===== config.mk =====
export PLATFORM = asap7
export DESIGN_NAME = cnt_share_arb
export DESIGN_NICKNAME = d
export VERILOG_FILES = /design/src/rtl/cnt_share_arb.sv
export SDC_FILE = /design/constraint.sdc
export NUM_CORES = 1
export LEC_CHECK = 0
export ABC_CLOCK_PERIOD_IN_PS = 270
export BUFFER_PORTS_ARGS = -buffer_cell BUFx3_ASAP7_75t_R
export CORE_ASPECT_RATIO = 1.75
export CORE_UTILIZATION = 47
export CORNER = TC
export DETAILED_ROUTE_END_ITERATION = 8
export PLACE_DENSITY = 0.82
export SYNTH_ARGS = -nofsm -noshare
export SYNTH_HDL_FRONTEND = slang
export SYNTH_SLANG_ARGS = --single-unit

===== constraint.sdc =====
# times in ps, capacitances in fF
create_clock -name clk -period 270 [get_ports clk]
set_clock_uncertainty 10 [all_clocks]
set_input_delay 81 -clock clk [delete_from_list [all_inputs] [get_ports clk]]
set_output_delay 81 -clock clk [all_outputs]
set_load 3 [all_outputs]

===== src/rtl/cnt_share_arb.sv =====
// ---------------------------------------------------------------------------
// cnt_share_arb
//
// Round-robin scheduler that shares one W-bit interval counter among NREQ
// requesters. A granted requester i holds the counter for len[i]+1 cycles,
// after which it receives a one-cycle done pulse. The pointer then moves past
// the requester that was just served, so a requester that keeps its request
// up drops to lowest priority.
//
// Ports:
//   clk   - system clock, all logic on the rising edge
//   res   - synchronous active-high reset
//   req   - per-requester request level (held until done or abort)
//   len   - per-requester interval length, requester i in [i*W +: W],
//           sampled only when the grant is issued
//   gnt   - registered one-hot grant
//   done  - registered one-cycle completion pulse to the served requester
//   busy  - high while the scheduler is not in IDLE
//   y     - registered value of the shared counter
// ---------------------------------------------------------------------------
module cnt_share_arb #(
    parameter int NREQ = 4,
    parameter int W    = 8
) (
    input  logic                clk,
    input  logic                res,
    input  logic [NREQ-1:0]     req,
    input  logic [NREQ*W-1:0]   len,
    output logic [NREQ-1:0]     gnt,
    output logic [NREQ-1:0]     done,
    output logic                busy,
    output logic [W-1:0]        y
);

    localparam int PW = (NREQ > 1) ? $clog2(NREQ) : 1;

    typedef enum logic [1:0] {
        IDLE = 2'd0,
        RUN  = 2'd1,
        DONE = 2'd2
    } state_t;

    state_t            state_q, state_d;
    logic [PW-1:0]     ptr_q,   ptr_d;
    logic [PW-1:0]     sel_q,   sel_d;
    logic [W-1:0]      tgt_q,   tgt_d;
    logic [W-1:0]      y_q,     y_d;
    logic [NREQ-1:0]   gnt_q,   gnt_d;
    logic [NREQ-1:0]   done_q,  done_d;

    logic              arbHit;
    logic [PW-1:0]     arbSel;
    logic [W-1:0]      selLen;

    // Pointer advance with wrap at NREQ, which need not be a power of two.
    function automatic logic [PW-1:0] nextPtr(input logic [PW-1:0] s);
        if (s == PW'(NREQ - 1)) begin
            nextPtr = '0;
        end else begin
            nextPtr = s + 1'b1;
        end
    endfunction

    // Round-robin search starting at ptr_q. The loop runs from the farthest
    // offset down to offset 0 so the candidate nearest the pointer is the
    // last one written and therefore wins.
    always_comb begin
        arbHit = 1'b0;
        arbSel = '0;
        for (int k = NREQ - 1; k >= 0; k--) begin
            logic [PW-1:0] cand;
            cand = PW'((int'(ptr_q) + k) % NREQ);
            if (req[cand]) begin
                arbHit = 1'b1;
                arbSel = cand;
            end
        end
    end

    // Length of the winning requester, latched into tgt at grant time only.
    assign selLen = len[arbSel*W +: W];

    // Next-state logic. In RUN, an abort (granted request dropped) is checked
    // before completion so a requester that leaves on the last cycle gets no
    // done. Both exits move the pointer past the served requester.
    always_comb begin
        state_d = state_q;
        ptr_d   = ptr_q;
        sel_d   = sel_q;
        tgt_d   = tgt_q;
        y_d     = y_q;
        gnt_d   = gnt_q;
        done_d  = '0;
        unique case (state_q)
            IDLE: begin
                if (arbHit) begin
                    state_d        = RUN;
                    sel_d          = arbSel;
                    tgt_d          = selLen;
                    y_d            = '0;
                    gnt_d          = '0;
                    gnt_d[arbSel]  = 1'b1;
                end
            end
            RUN: begin
                if (!req[sel_q]) begin
                    state_d = IDLE;
                    gnt_d   = '0;
                    y_d     = '0;
                    ptr_d   = nextPtr(sel_q);
                end else if (y_q == tgt_q) begin
                    state_d       = DONE;
                    gnt_d         = '0;
                    done_d[sel_q] = 1'b1;
                    y_d           = '0;
                    ptr_d         = nextPtr(sel_q);
                end else begin
                    y_d = y_q + 1'b1;
                end
            end
            DONE: begin
                state_d = IDLE;
            end
            default: begin
                state_d = IDLE;
                gnt_d   = '0;
                y_d     = '0;
            end
        endcase
    end

    // State and registered outputs. Reset wins over any in-flight grant and
    // never produces a done for it.
    always_ff @(posedge clk) begin
        if (res) begin
            state_q <= IDLE;
            ptr_q   <= '0;
            sel_q   <= '0;
            tgt_q   <= '0;
            y_q     <= '0;
            gnt_q   <= '0;
            done_q  <= '0;
        end else begin
            state_q <= state_d;
            ptr_q   <= ptr_d;
            sel_q   <= sel_d;
            tgt_q   <= tgt_d;
            y_q     <= y_d;
            gnt_q   <= gnt_d;
            done_q  <= done_d;
        end
    end

    assign gnt  = gnt_q;
    assign done = done_q;
    assign y    = y_q;
    assign busy = (state_q != IDLE);

    // Structural invariants of the grant/done outputs.
    gntOneHot : assert property (@(posedge clk) disable iff (res) $onehot0(gnt_q));
    doneOneHot : assert property (@(posedge clk) disable iff (res) $onehot0(done_q));
    gntDoneExcl : assert property (@(posedge clk) disable iff (res) (gnt_q & done_q) == '0);

endmodule


Word-level counts from Yosys, hierarchy flattened
Cells that the tools add are included.

Bits of input ports: 38. Logic and storage cells: 79. Register bits: 30. Output and inout port bits: 17.

Add/subtract/negate cells: 5. Mux-type cells: 37. Shift operators: 1. Equality and inequality tests: 7. Bitwise operators: 4. Reductions and logical operators: 10. Magnitude comparators: 8.

Operator list (number): 32-bit by 6-bit variable part select with 8-bit output (1); 8-bit 2-to-1 mux (3); 8-bit case mux with 3 select lines (1); 2-bit 2-to-1 mux (10); 2-bit by 3-bit < comparator with 1-bit output, second input constant (6); 4-bit 2-to-1 mux (3); 4-bit case mux with 3 select lines (1); 1-bit 2-to-1 mux (11); 1-bit binary-select mux with 2-bit select (5); 8-bit by 1-bit adder with 8-bit output, second input constant (1); 8-bit equality test (1); 2-bit AND reduction (4); 2-bit by 1-bit adder with 2-bit output, second input constant (2); 2-bit adder, second input constant (2); 1-bit demux with 2-bit select (2); 2-bit equality test, second input constant (2); 2-bit by 1-bit >= comparator with 1-bit output, second input constant (2); 1-bit inverter (4); 2-bit case mux with 2 select lines (1); 4-bit OR reduction (1); 3-bit != test, second input constant (1); 3-bit AND reduction (1); 2-bit by 1-bit equality test with 1-bit output, second input constant (1); 1-bit logical AND (2); 4 further kinds (4).

Depth between registers and ports, before layout
Gate-level depths: netlist (run 1).

Word-level depth: 13. Depth in mapped cells: 8. Gate-level depth less buffers: 5.

Least setup slack after synthesis (run 1)
No wires, ideal clock.

Path type: input to register. Start point: input req[0]. End point: register tgt_q[2]. Data arrival time: 265.2 ps. Required time: 239.5 ps. Library setup time: 20.5 ps. Setup slack: -25.6 ps. Stages: 6. Buffers on the path: 2. Path through: BUFx6f OR4x2 NAND2x1 BUFx3 OR4x1 AND4x2.

Longest elaborated chain between the ends: 7. Elaborated cells between the ends (all ways): 18. Those cells by class: shift (1); mux (16); reduce/logical (1).

RTL lines: from (decl) (line 27) `input logic [NREQ-1:0] req,`; 1-bit binary-select mux with 2-bit select (line 73) `if (req[cand]) begin`; 1-bit 2-to-1 mux (implied by the code) (line 73); 2-bit 2-to-1 mux / 1-bit 2-to-1 mux (equally long branches) (4 in a row) (line 73); 32-bit by 6-bit variable part select with 8-bit output / 2-bit AND reduction (equally long branches); to (signal assigned) (line 147) `tgt_q <= tgt_d;`; to (decl) (line 46) `logic [W-1:0] tgt_q, tgt_d;`.

Parallel ways exist; a longest one is shown, timed or not. The select of a mux whose other input is x is not followed. A chain may end at the register's enable or synchronous reset.

Final worst setup path (run 1)
Start point: register ptr_q[1]. End point: register tgt_q[2].

Longest elaborated chain between the ends: 8. Elaborated cells between the ends (all ways): 21. Those cells by class: add/sub (3); shift (1); mux (16); reduce/logical (1).

RTL lines: from (decl) (line 44) `logic [PW-1:0] ptr_q, ptr_d;`; from (signal assigned) (line 145) `ptr_q <= ptr_d;`; 2-bit adder (line 72) `cand = PW'((int'(ptr_q) + k) % NREQ);`; 1-bit binary-select mux with 2-bit select (line 73); 1-bit 2-to-1 mux (implied by the code) (line 73); 2-bit 2-to-1 mux / 1-bit 2-to-1 mux (equally long branches) (4 in a row) (line 73); 32-bit by 6-bit variable part select with 8-bit output / 2-bit AND reduction (equally long branches).

Parallel ways exist; a longest one is shown, timed or not. The select of a mux whose other input is x is not followed.

==> flow_summary.yaml, run 1 <==
clock_network:
  clock_path_buffers: 2
  cts_sinks: 30
  cts_tree: "built"
  htree_num_levels: 2
  clk_pin_slew_ps: 29
  postCtsHoldBufs: 0
  cts_buffers: 5
  cts_root_buffer: "BUFx2"
  clock_latency_ps: 52
outcome:
  status: "complete, but fails checks"
  violations: "setup timing"
worst_setup_path:
  critPathArrivalTime_ps: 314
  endpoint_kind: "flip-flop"
  cp-startpoint: "ptr_q[1]$_SDFFE_PP0P_"
  rrSetupSlack_ps: -3
  path_cells: "BUFx3 > AND2x4 > AO21x1 > AO221x1 > BUFx6f > OR4x1 > AND4x2"
  cp_slowest_stage_delay_ps: 66
  rr_startpoint: "ptr_q[1]$_SDFFE_PP0P_"
  crit_path_start_kind: "flip-flop"
  cp_slowest_cell: "DFFHQNx1"
  crit_required_ps: 311
  crit_type: "flip-flop to flip-flop"
  critPathMaxFanout: 17
  r2r-end: "tgt_q[2]$_SDFFE_PP0P_"
  timing.critical_path.to: "tgt_q[2]$_SDFFE_PP0P_"
  r2r_cells: 7
global_route:
  grt_pass1_vias: 2412
  grt_overflow: 0
  grt_usage: 0.0839
  grt_max_degree: 18
  grt_pass1_wl_um: 1020
run:
  drv_cap: 0
die:
  initial_core_util: 0.493
  num_io_pins: 55
  die_w_um: 7.91
  die_h_um: 12.3
  core_area_um2: 58.3
  die-area_um2: 97.5
  rows: 37
logic_synthesis:
  syn_area_um2: 28.7
  syn_avg_cell_area_um2: 0.128
  synthArstFlopShare: 0
  synthTopCellsByArea: "DFFHQNx1 30%, OR4x1 7.5%, OA211x2 6.9%, OA31x2 6.9%, XNOR2x2 5.6%"
  synth_area_leader_cell: "DFFHQNx1"
  yosys_warnings: 1
  synth_top_area_share: 0.305
  synth_nets: 263
  synthCells: 225
  yosysSeqAreaShare: 0.305
  ys_types: 33
  synthFlopType: "DFFHQNx1"
  ys_seq_elements: 30
sta:
  setup_slack_ps: -2.72
  worst_pin_slew_ps: 71.8
  rsz0062_at_grt: "yes"
  slew_headroom: 0.776
  holdWs_ps: 44.2
  period_share: 1.01
  period_minus_slack_ps: 273
  fmax_mhz: 3670
  finalHoldViolations: 0
  drv_slew: 0
  setup_violations: 5
hold_path:
  hold_path.class: "primary input to flip-flop"
place:
  place_congestion: 0.503
  io_buffers: 54
  hpwl_um: 523
detailed_routing:
  wl_m2_um: 192
  wl_m4_um: 45
  avgRoutedWirePerCell_um: 1.65
  drt-total-wl_um: 631
  m3_length_um: 356
  via_per_inst: 6.23
  route.detailed.drc: 0
  ant_nets: 0
  firstDrtPassIters: 2
  vias: 2381
  drt_iter0_markers: 41
cells_and_area:
  fill_cells: 318
  drive_gt1_frac: 0.536
  multiInputGateArea_um2: 16.9
  seqCellArea_um2: 8.75
  syn2layout_area_growth_pct: 35.6
  nNetsFinal: 345
  diodes: 0
power_and_ir_drop:
  p_leak_nw: 36.6
  fin_total_pwr_mw: 0.581
  ir_drop_uv: 9120
  power_density_mw_per_mm2: 14900
## cells in the final DEF, fill, tap and decap left out, types with 3 or more instances in the layout
cell	netlist	final
OR4x1	21	21
INVx1	35	29
AND4x1	3	3
INVx2	0	6
AND3x1	14	14
BUFx2	8	6
AO21x1	11	11
BUFx3	4	82
AO32x1	4	4
XNOR2x2	10	10
OR3x1	5	5
BUFx6f	3	10
NAND2x1	6	5
OA31x2	9	9
OA211x2	17	17
DFFHQNx1	30	30
AOI21x1	9	9
AND2x2	6	4
AND4x2	8	8
## flip-flops by register name, indices dropped and copies added, names as in the netlist
name and count:
ptr_q 2, gnt 4, tgt_q 8, sel_q 2
y 8, done 4, state_q 2
## cells in the mapped netlist, types with 3 or more instances
| cell type | number |
|---|---|
| AND4x1 | 3 |
| OR4x1 | 21 |
| INVx1 | 35 |
| BUFx3 | 4 |
| DFFHQNx1 | 30 |
| AO32x1 | 4 |
| BUFx4f | 3 |
| OA211x2 | 17 |
| BUFx2 | 8 |
| OR3x1 | 5 |
| AND3x1 | 14 |
| OA31x2 | 9 |
| AND2x2 | 6 |
| NAND2x1 | 6 |
| BUFx6f | 3 |
| AOI21x1 | 9 |
| AO21x1 | 11 |
| AND4x2 | 8 |
| XNOR2x2 | 10 |
## metal layers
| layer | vias up | part of all wire | track usage |
|---|---|---|---|
| M1 | 979 | - | - |
| M2 | 1260 | 0.30 | 0.134 |
| M3 | 105 | 0.56 | 0.198 |
| M4 | 37 | 0.071 | 0.0309 |
| M5 | 0 | 0.057 | 0.0395 |
| M6 | 0 | 0 | 0 |
| M7 | - | 0 | 0 |
## what timing repair did
action,CTS,global route
resized for setup,1,6
pin swaps,2,2
gates cloned,0,0
setup endpoints to repair,7,22
setup buffers,5,1
## power breakdown
part	internal [mW]	switching, mW	total (mW)
combinational	0.164	0.135	0.299
clock	0.0445	0.0466	0.0911
sequential	0.170	0.0208	0.191
## how the worst min path moves through the flow
stage | slack [ps] | startpoint | end | cells past startpoint
after floorplan | 57 | sel_q[0]$_SDFFE_PP0P_ | done[2]$_SDFF_PP0_ | 1
after global placement | 54 | gnt[3]$_SDFFE_PP0P_ | gnt[3]$_SDFFE_PP0P_ | 2
after detailed placement | 54 | gnt[2]$_SDFFE_PP0P_ | gnt[2]$_SDFFE_PP0P_ | 2
after CTS | 43 | res | y[0]$_SDFFE_PP0P_ | 3
after global routing | 42 | res | y[0]$_SDFFE_PP0P_ | 3
final | 44 | res | y[0]$_SDFFE_PP0P_ | 3
## logic make-up (layout without fill, tap and decap cells)
logic type                count (synthesis)  count (layout)  synth area share
AOI/OAI and AO/OA                        60              60             0.275
and+or+nand+nor                          70              70             0.240
DFF                                      30              30             0.305
xor gates and xnor gates                 12              12            0.0675
buffers and inverters                    53             136             0.113
## critical path: cells and delay by family (launching register included)
kind / cells / cell delay, ps
AO/OA/AOI/OAI: 2 / 59
buffers and inverters: 2 / 53
flip-flops: 1 / 66
AND/OR/NAND/NOR: 3 / 80
## area by class of cell
type,count,share of cell area
well taps,74,0.0555
multi-input cells,142,0.434
inverters,35,0.0416
repair buffers,93,0.225
clock buffers,8,0.0195
flip-flops and latches,30,0.225
## metrics by stage
step / cells / setup slack, ps / setup TNS (ps) / area, um2 / util
6_report: 382 / -2.72 / -5.91 / 38.9 / 0.668
4_1_cts: 381 / -1.31 / -1.46 / 38.7 / 0.665
3_3_place_gp: 368 / -40.9 / -761 / 37.5 / 0.643
5_1_grt: 382 / -6.44 / -64.6 / 38.9 / 0.668
3_5_place_dp: 368 / -46.5 / -861 / 37.5 / 0.643
2_1_floorplan: 225 / -14.5 / -220 / 29.2 / -
Note: power is estimated with default switching activity, not from simulation.
==> inputs of run 2 (changes only) <==
- ABC_CLOCK_PERIOD_IN_PS: 270 -> 250
- REMOVE_ABC_BUFFERS: not set -> 1
- clock period: 270 -> 250 ps (I/O delays scaled with it)
==> run 2 against run 1 <==
Against the previous run: the run still ends with setup timing unresolved; worst hold slack worse by 0.81 ps; non-clock buffer count up 24; wire length up 9.8%; die area unchanged; power up 12%; final cell count up 6.5%; combinational power up 23%; global-route usage up 0.71 points; core utilization up 4.2 points; critical path depth down 3; register-to-register slack worse by 13 ps; largest power group unchanged.
==> flow_summary.yaml, run 2 (synthesis gave the netlist of run 1 again) <==
clock_network:
  cts_buffers: 5
  cts_tree: "built"
  clock_path_buffers: 2
  clk_pin_slew_ps: 26
  clock_latency_ps: 51
  postCtsHoldBufs: 0
  htree_num_levels: 2
  cts_root_buffer: "BUFx2"
  cts_sinks: 30
power_and_ir_drop:
  seqPwrFrac: 0.314
  p_comb_frac: 0.568
  power.internal_mw: 0.420
  power_density_mw_per_mm2: 15700
  p_leak_nw: 41.5
  switching_share: 0.353
  p_clk_frac: 0.118
  fin_total_pwr_mw: 0.649
  ir_drop_uv: 7530
  p_sw_mw: 0.229
worst_setup_path:
  rrSetupSlack_ps: -16
  crit_required_ps: 165
  critPathArrivalTime_ps: 185
  cp_slowest_stage_delay_ps: 64
  crit_family: "flip-flops"
  crit_top_cell: "BUFx6f"
  endpoint_kind: "output port"
  crit_type: "flip-flop to output port"
  critPathMaxFanout: 4
  critPathBufInv: 3
  path_cells: "AND2x2 > BUFx6f > INVx3 > BUFx6f"
  cp_slowest_cell: "DFFHQNx1"
  crit_path_start_kind: "flip-flop"
place:
  hpwl_um: 527
  io_buffers: 54
  placed_area_um2: 37.8
  dp_slack_ps: -64.9
  place_congestion: 0.516
die:
  die_w_um: 7.91
  rows: 37
  die-area_um2: 97.5
  core_area_um2: 58.3
  initial_core_util: 0.493
  num_io_pins: 55
  die_h_um: 12.3
outcome:
  violations: "setup timing"
  status: "complete, but fails checks"
cells_and_area:
  layout_common_cells: "101 x BUFx3, 30 x DFFHQNx1, 26 x INVx1"
  drive_gt1_frac: 0.583
  stdcell_area_um2: 41.3
  layout_commonest_cell: "BUFx3"
  diodes: 0
  nNetsFinal: 371
  syn2layout_area_growth_pct: 44.0
  fill_cells: 304
global_route:
  grt_pass1_vias: 2568
  grt_usage: 0.0910
  grt_max_degree: 30
  grt_pass1_wl_um: 1120
  grt_overflow: 0
hold_path:
  hold_path.class: "primary input to flip-flop"
sta:
  setup_slack_ps: -20.1
  holdWs_ps: 43.4
  setup_violations: 24
  rsz0062_at_grt: "yes"
  fmax_mhz: 3700
  worst_pin_slew_ps: 78.8
  period_share: 1.08
  finalHoldViolations: 0
  drv_slew: 0
  period_minus_slack_ps: 270
  slew_headroom: 0.754
detailed_routing:
  drt_iter0_markers: 28
  vias: 2585
  ant_nets: 0
  firstDrtPassIters: 2
  route.detailed.drc: 0
  via_per_inst: 6.35
  drt-total-wl_um: 693
  avgRoutedWirePerCell_um: 1.70
run:
  drv_cap: 0
## run 2: cell count changes in the layout (fill, tap and decap cells not counted)
| cell | before | now |
|---|---|---|
| AO221x2 | 0 | 1 |
| OA21x2 | 2 | 3 |
| INVx2 | 6 | 5 |
| BUFx2 | 6 | 5 |
| BUFx3 | 82 | 101 |
| BUFx10 | 1 | 0 |
| INVx1 | 29 | 26 |
| INVx3 | 0 | 5 |
| AND2x4 | 2 | 0 |
| AO221x1 | 2 | 1 |
| BUFx4f | 2 | 1 |
| AND2x2 | 4 | 6 |
| AND4x2 | 8 | 9 |
| BUFx6f | 10 | 16 |
## run 2: path summary, 6_finish.rpt
check,startpoint,to,cells past startpoint
min,res,state_q[0]$_SDFFE_PP0P_,3
max,state_q[0]$_SDFFE_PP0P_,busy,4
min reg2reg,gnt[3]$_SDFFE_PP0P_,gnt[3]$_SDFFE_PP0P_,2
max reg2reg,sel_q[1]$_SDFFE_PP0P_,gnt[0]$_SDFFE_PP0P_,5
## run 2: stage by stage
step	instances	setup TNS (ps)	utilization
after floorplan	207	-1065	-
after global placement	377	-1217	0.649
after detailed placement	377	-1317	0.649
after CTS	399	-258	0.694
after global routing	407	-413	0.710
final	407	-237	0.710
## run 2: per-layer routing
layer / up-vias / wire, um / track usage
M7: - / 0 / 0
M6: 0 / 0 / 0
M5: 0 / 39 / 0.0412
M4: 42 / 44 / 0.0247
M3: 127 / 401 / 0.218
M2: 1381 / 208 / 0.151
M1: 1035 / - / -
## run 2: final cells by class
| cell class | count | area [um2] | share of cell area |
|---|---|---|---|
| Clock inverter | 1 | 0.0729 | 0.00176 |
| Tap cell | 74 | 2.16 | 0.0522 |
| Timing Repair Buffer | 117 | 11.2 | 0.270 |
| Clock buffer | 6 | 0.481 | 0.0116 |
| Multi-Input combinational cell | 144 | 17.0 | 0.411 |
| Inverter | 35 | 1.72 | 0.0416 |
| Sequential cell | 30 | 8.75 | 0.212 |
## run 2: tightest hold or removal path: cells and delay by family
family	cells	cell delay [ps]
buffers and inverters	2	34
AO/OA/AOI/OAI	1	9
## run 2: power by group through the flow
stage | Combinational, mW | Clock (mW) | Sequential [mW]
2_1_floorplan | 0.203 | 0 | 0.214
3_3_place_gp | 0.318 | 0 | 0.210
3_5_place_dp | 0.321 | 0 | 0.210
4_1_cts | 0.354 | 0.0773 | 0.203
5_1_grt | 0.381 | 0.0813 | 0.206
6_report | 0.368 | 0.0768 | 0.204
## run 2: what timing repair did
action	in CTS	in global routing
setup endpoints to repair	29	30
pin swaps	25	20
resized for setup	19	10
gates cloned	1	2
setup buffers	14	7
==> inputs of run 3 (changes only) <==
- MAX_ROUTING_LAYER: not set -> M5
==> run 3 against run 2 <==
Against the previous run: the flow still finishes with violations (setup timing); sequential cell count stayed put; sequential power is essentially flat; register-to-register slack worse by 3 ps; count of clock-buffer cells in the layout grew 2; global-route usage rose by 3.3 points; sequential share of layout area shrank 0.35 points; core utilization up 1.3 points; wire length up 6.9%; clock power up 26%.
==> flow_summary.yaml, run 3 (synthesis gave the netlist of run 1 again) <==
power_and_ir_drop:
  seqPwrFrac: 0.301
  ir_drop_uv: 8770
  power.internal_mw: 0.443
  power_density_mw_per_mm2: 16100
  p_leak_nw: 42.8
  p_clk_frac: 0.143
  p_sw_mw: 0.234
  fin_total_pwr_mw: 0.677
  switching_share: 0.346
  p_comb_frac: 0.556
sta:
  worst_pin_slew_ps: 76.3
  slew_headroom: 0.762
  setup_violations: 22
  drv_slew: 0
  period_minus_slack_ps: 268
  holdWs_ps: 45.4
  rsz0062_at_grt: "yes"
  finalHoldViolations: 0
  period_share: 1.07
  setup_slack_ps: -18.4
  fmax_mhz: 3730
global_route:
  grt_max_degree: 30
  grt_pass1_vias: 2596
  grt_usage: 0.124
  grt_pass1_wl_um: 1160
  grt_overflow: 0
clock_network:
  cts_root_buffer: "BUFx2"
  clock_path_buffers: 2
  cts_sinks: 30
  htree_num_levels: 2
  cts_buffers: 5
  clock_latency_ps: 50
  postCtsHoldBufs: 0
  clk_pin_slew_ps: 28
  cts_tree: "built"
detailed_routing:
  wl_m2_um: 221
  route.detailed.drc: 0
  vias: 2619
  via_per_inst: 6.34
  wl_m4_um: 41
  firstDrtPassIters: 2
  m3_length_um: 429
  avgRoutedWirePerCell_um: 1.79
  ant_nets: 0
  drt_iter0_markers: 42
  drt-total-wl_um: 741
cells_and_area:
  syn2layout_area_growth_pct: 46.7
  nNetsFinal: 376
  layout_common_cells: "104 x BUFx3, 29 x DFFHQNx1, 25 x INVx1"
  postLayoutCoreUtil: 0.723
  drive_gt1_frac: 0.590
  layout_commonest_cell: "BUFx3"
  diodes: 0
  final-instance-count-excl-fill: 413
die:
  core_area_um2: 58.3
  initial_core_util: 0.493
  die-area_um2: 97.5
  num_io_pins: 55
  die_h_um: 12.3
  die_w_um: 7.91
  rows: 37
outcome:
  violations: "setup timing"
  status: "complete, but fails checks"
worst_setup_path:
  critPathBufInv: 0
  path_cells: "AND3x1 > AO221x2 > OR3x2 > OR4x1 > AND4x2"
  critPathArrivalTime_ps: 307
  endpoint_kind: "flip-flop"
  critPathMaxFanout: 8
  crit_type: "flip-flop to flip-flop"
  cp_slowest_stage_delay_ps: 71
  crit_required_ps: 289
  cp_slowest_cell: "DFFHQNx1"
  crit_path_start_kind: "flip-flop"
  crit_family: "simple AND/OR/NAND/NOR gates"
place:
  place_congestion: 0.545
  dp_slack_ps: -64.0
  io_buffers: 54
  place_inst: 377
  hpwl_um: 537
hold_path:
  hold_path.class: "primary input to flip-flop"
run:
  drv_cap: 0
## run 3: cell count changes in the layout (fill, tap and decap cells not counted)
cell / delta
AND4x1: +1
AND4x2: -1
BUFx10: +1
BUFx2: +1
BUFx3: +3
BUFx4f: +1
DFFHQNx1: -1
DFFHQNx2: +1
INVx1: -1
OAI22x1: +1
## run 3: timing repair
action / CTS / global route
gates cloned: 3 / 0
gates resized for setup: 23 / 7
pin swaps: 25 / 21
setup buffers: 14 / 13
endpoints found under the setup margin: 30 / 30
## run 3: layer usage
layer / part of all wire / track usage / vias to the layer above
M1: - / - / 1049
M2: 0.30 / 0.163 / 1372
M3: 0.58 / 0.228 / 153
M4: 0.055 / 0.0190 / 45
M5: 0.065 / 0.0429 / 0
M6: 0 / - / 0
M7: 0 / - / -
## run 3: layout make-up
class                   instances  area [um2]
clock buffers                   8       0.758
fillers                       312        16.2
inverters                      35        1.75
multi-input cells             145        17.1
flip-flops and latches         30        8.76
well taps                      74        2.16
repair buffers                121        11.5
## run 3: path summary, 6_finish.rpt
check / endpoint / slack, ps / start / cells past startpoint
setup / recovery: tgt_q[3]$_SDFFE_PP0P_ / -18 / ptr_q[1]$_SDFFE_PP0P_ / 5
hold / removal: state_q[0]$_SDFFE_PP0P_ / 45 / res / 3
setup reg to reg: tgt_q[3]$_SDFFE_PP0P_ / -18 / ptr_q[1]$_SDFFE_PP0P_ / 5
hold reg to reg: gnt[3]$_SDFFE_PP0P_ / 54 / gnt[3]$_SDFFE_PP0P_ / 2
## run 3: worst reg2reg max path, stage delays in order (launching register included)
cell      delay, ps
DFFHQNx1         71
AND3x1           25
AO221x2          44
OR3x2            52
OR4x1            45
AND4x2           20
## run 3: through the flow
stage	area (um2)	setup TNS, ps
4_1_cts	41.0	-214
3_5_place_dp	37.8	-1309
5_1_grt	42.1	-390
3_3_place_gp	37.8	-1218
6_report	42.1	-195
2_1_floorplan	27.0	-1065
## run 3: power by group through the flow
| stage | Combinational [mW] | Sequential, mW | Clock (mW) |
|---|---|---|---|
| final | 0.376 | 0.204 | 0.0967 |
| after global routing | 0.390 | 0.206 | 0.100 |
| after CTS | 0.360 | 0.204 | 0.0963 |
| after detailed placement | 0.321 | 0.211 | 0 |
| after global placement | 0.318 | 0.210 | 0 |
| after floorplan | 0.203 | 0.214 | 0 |
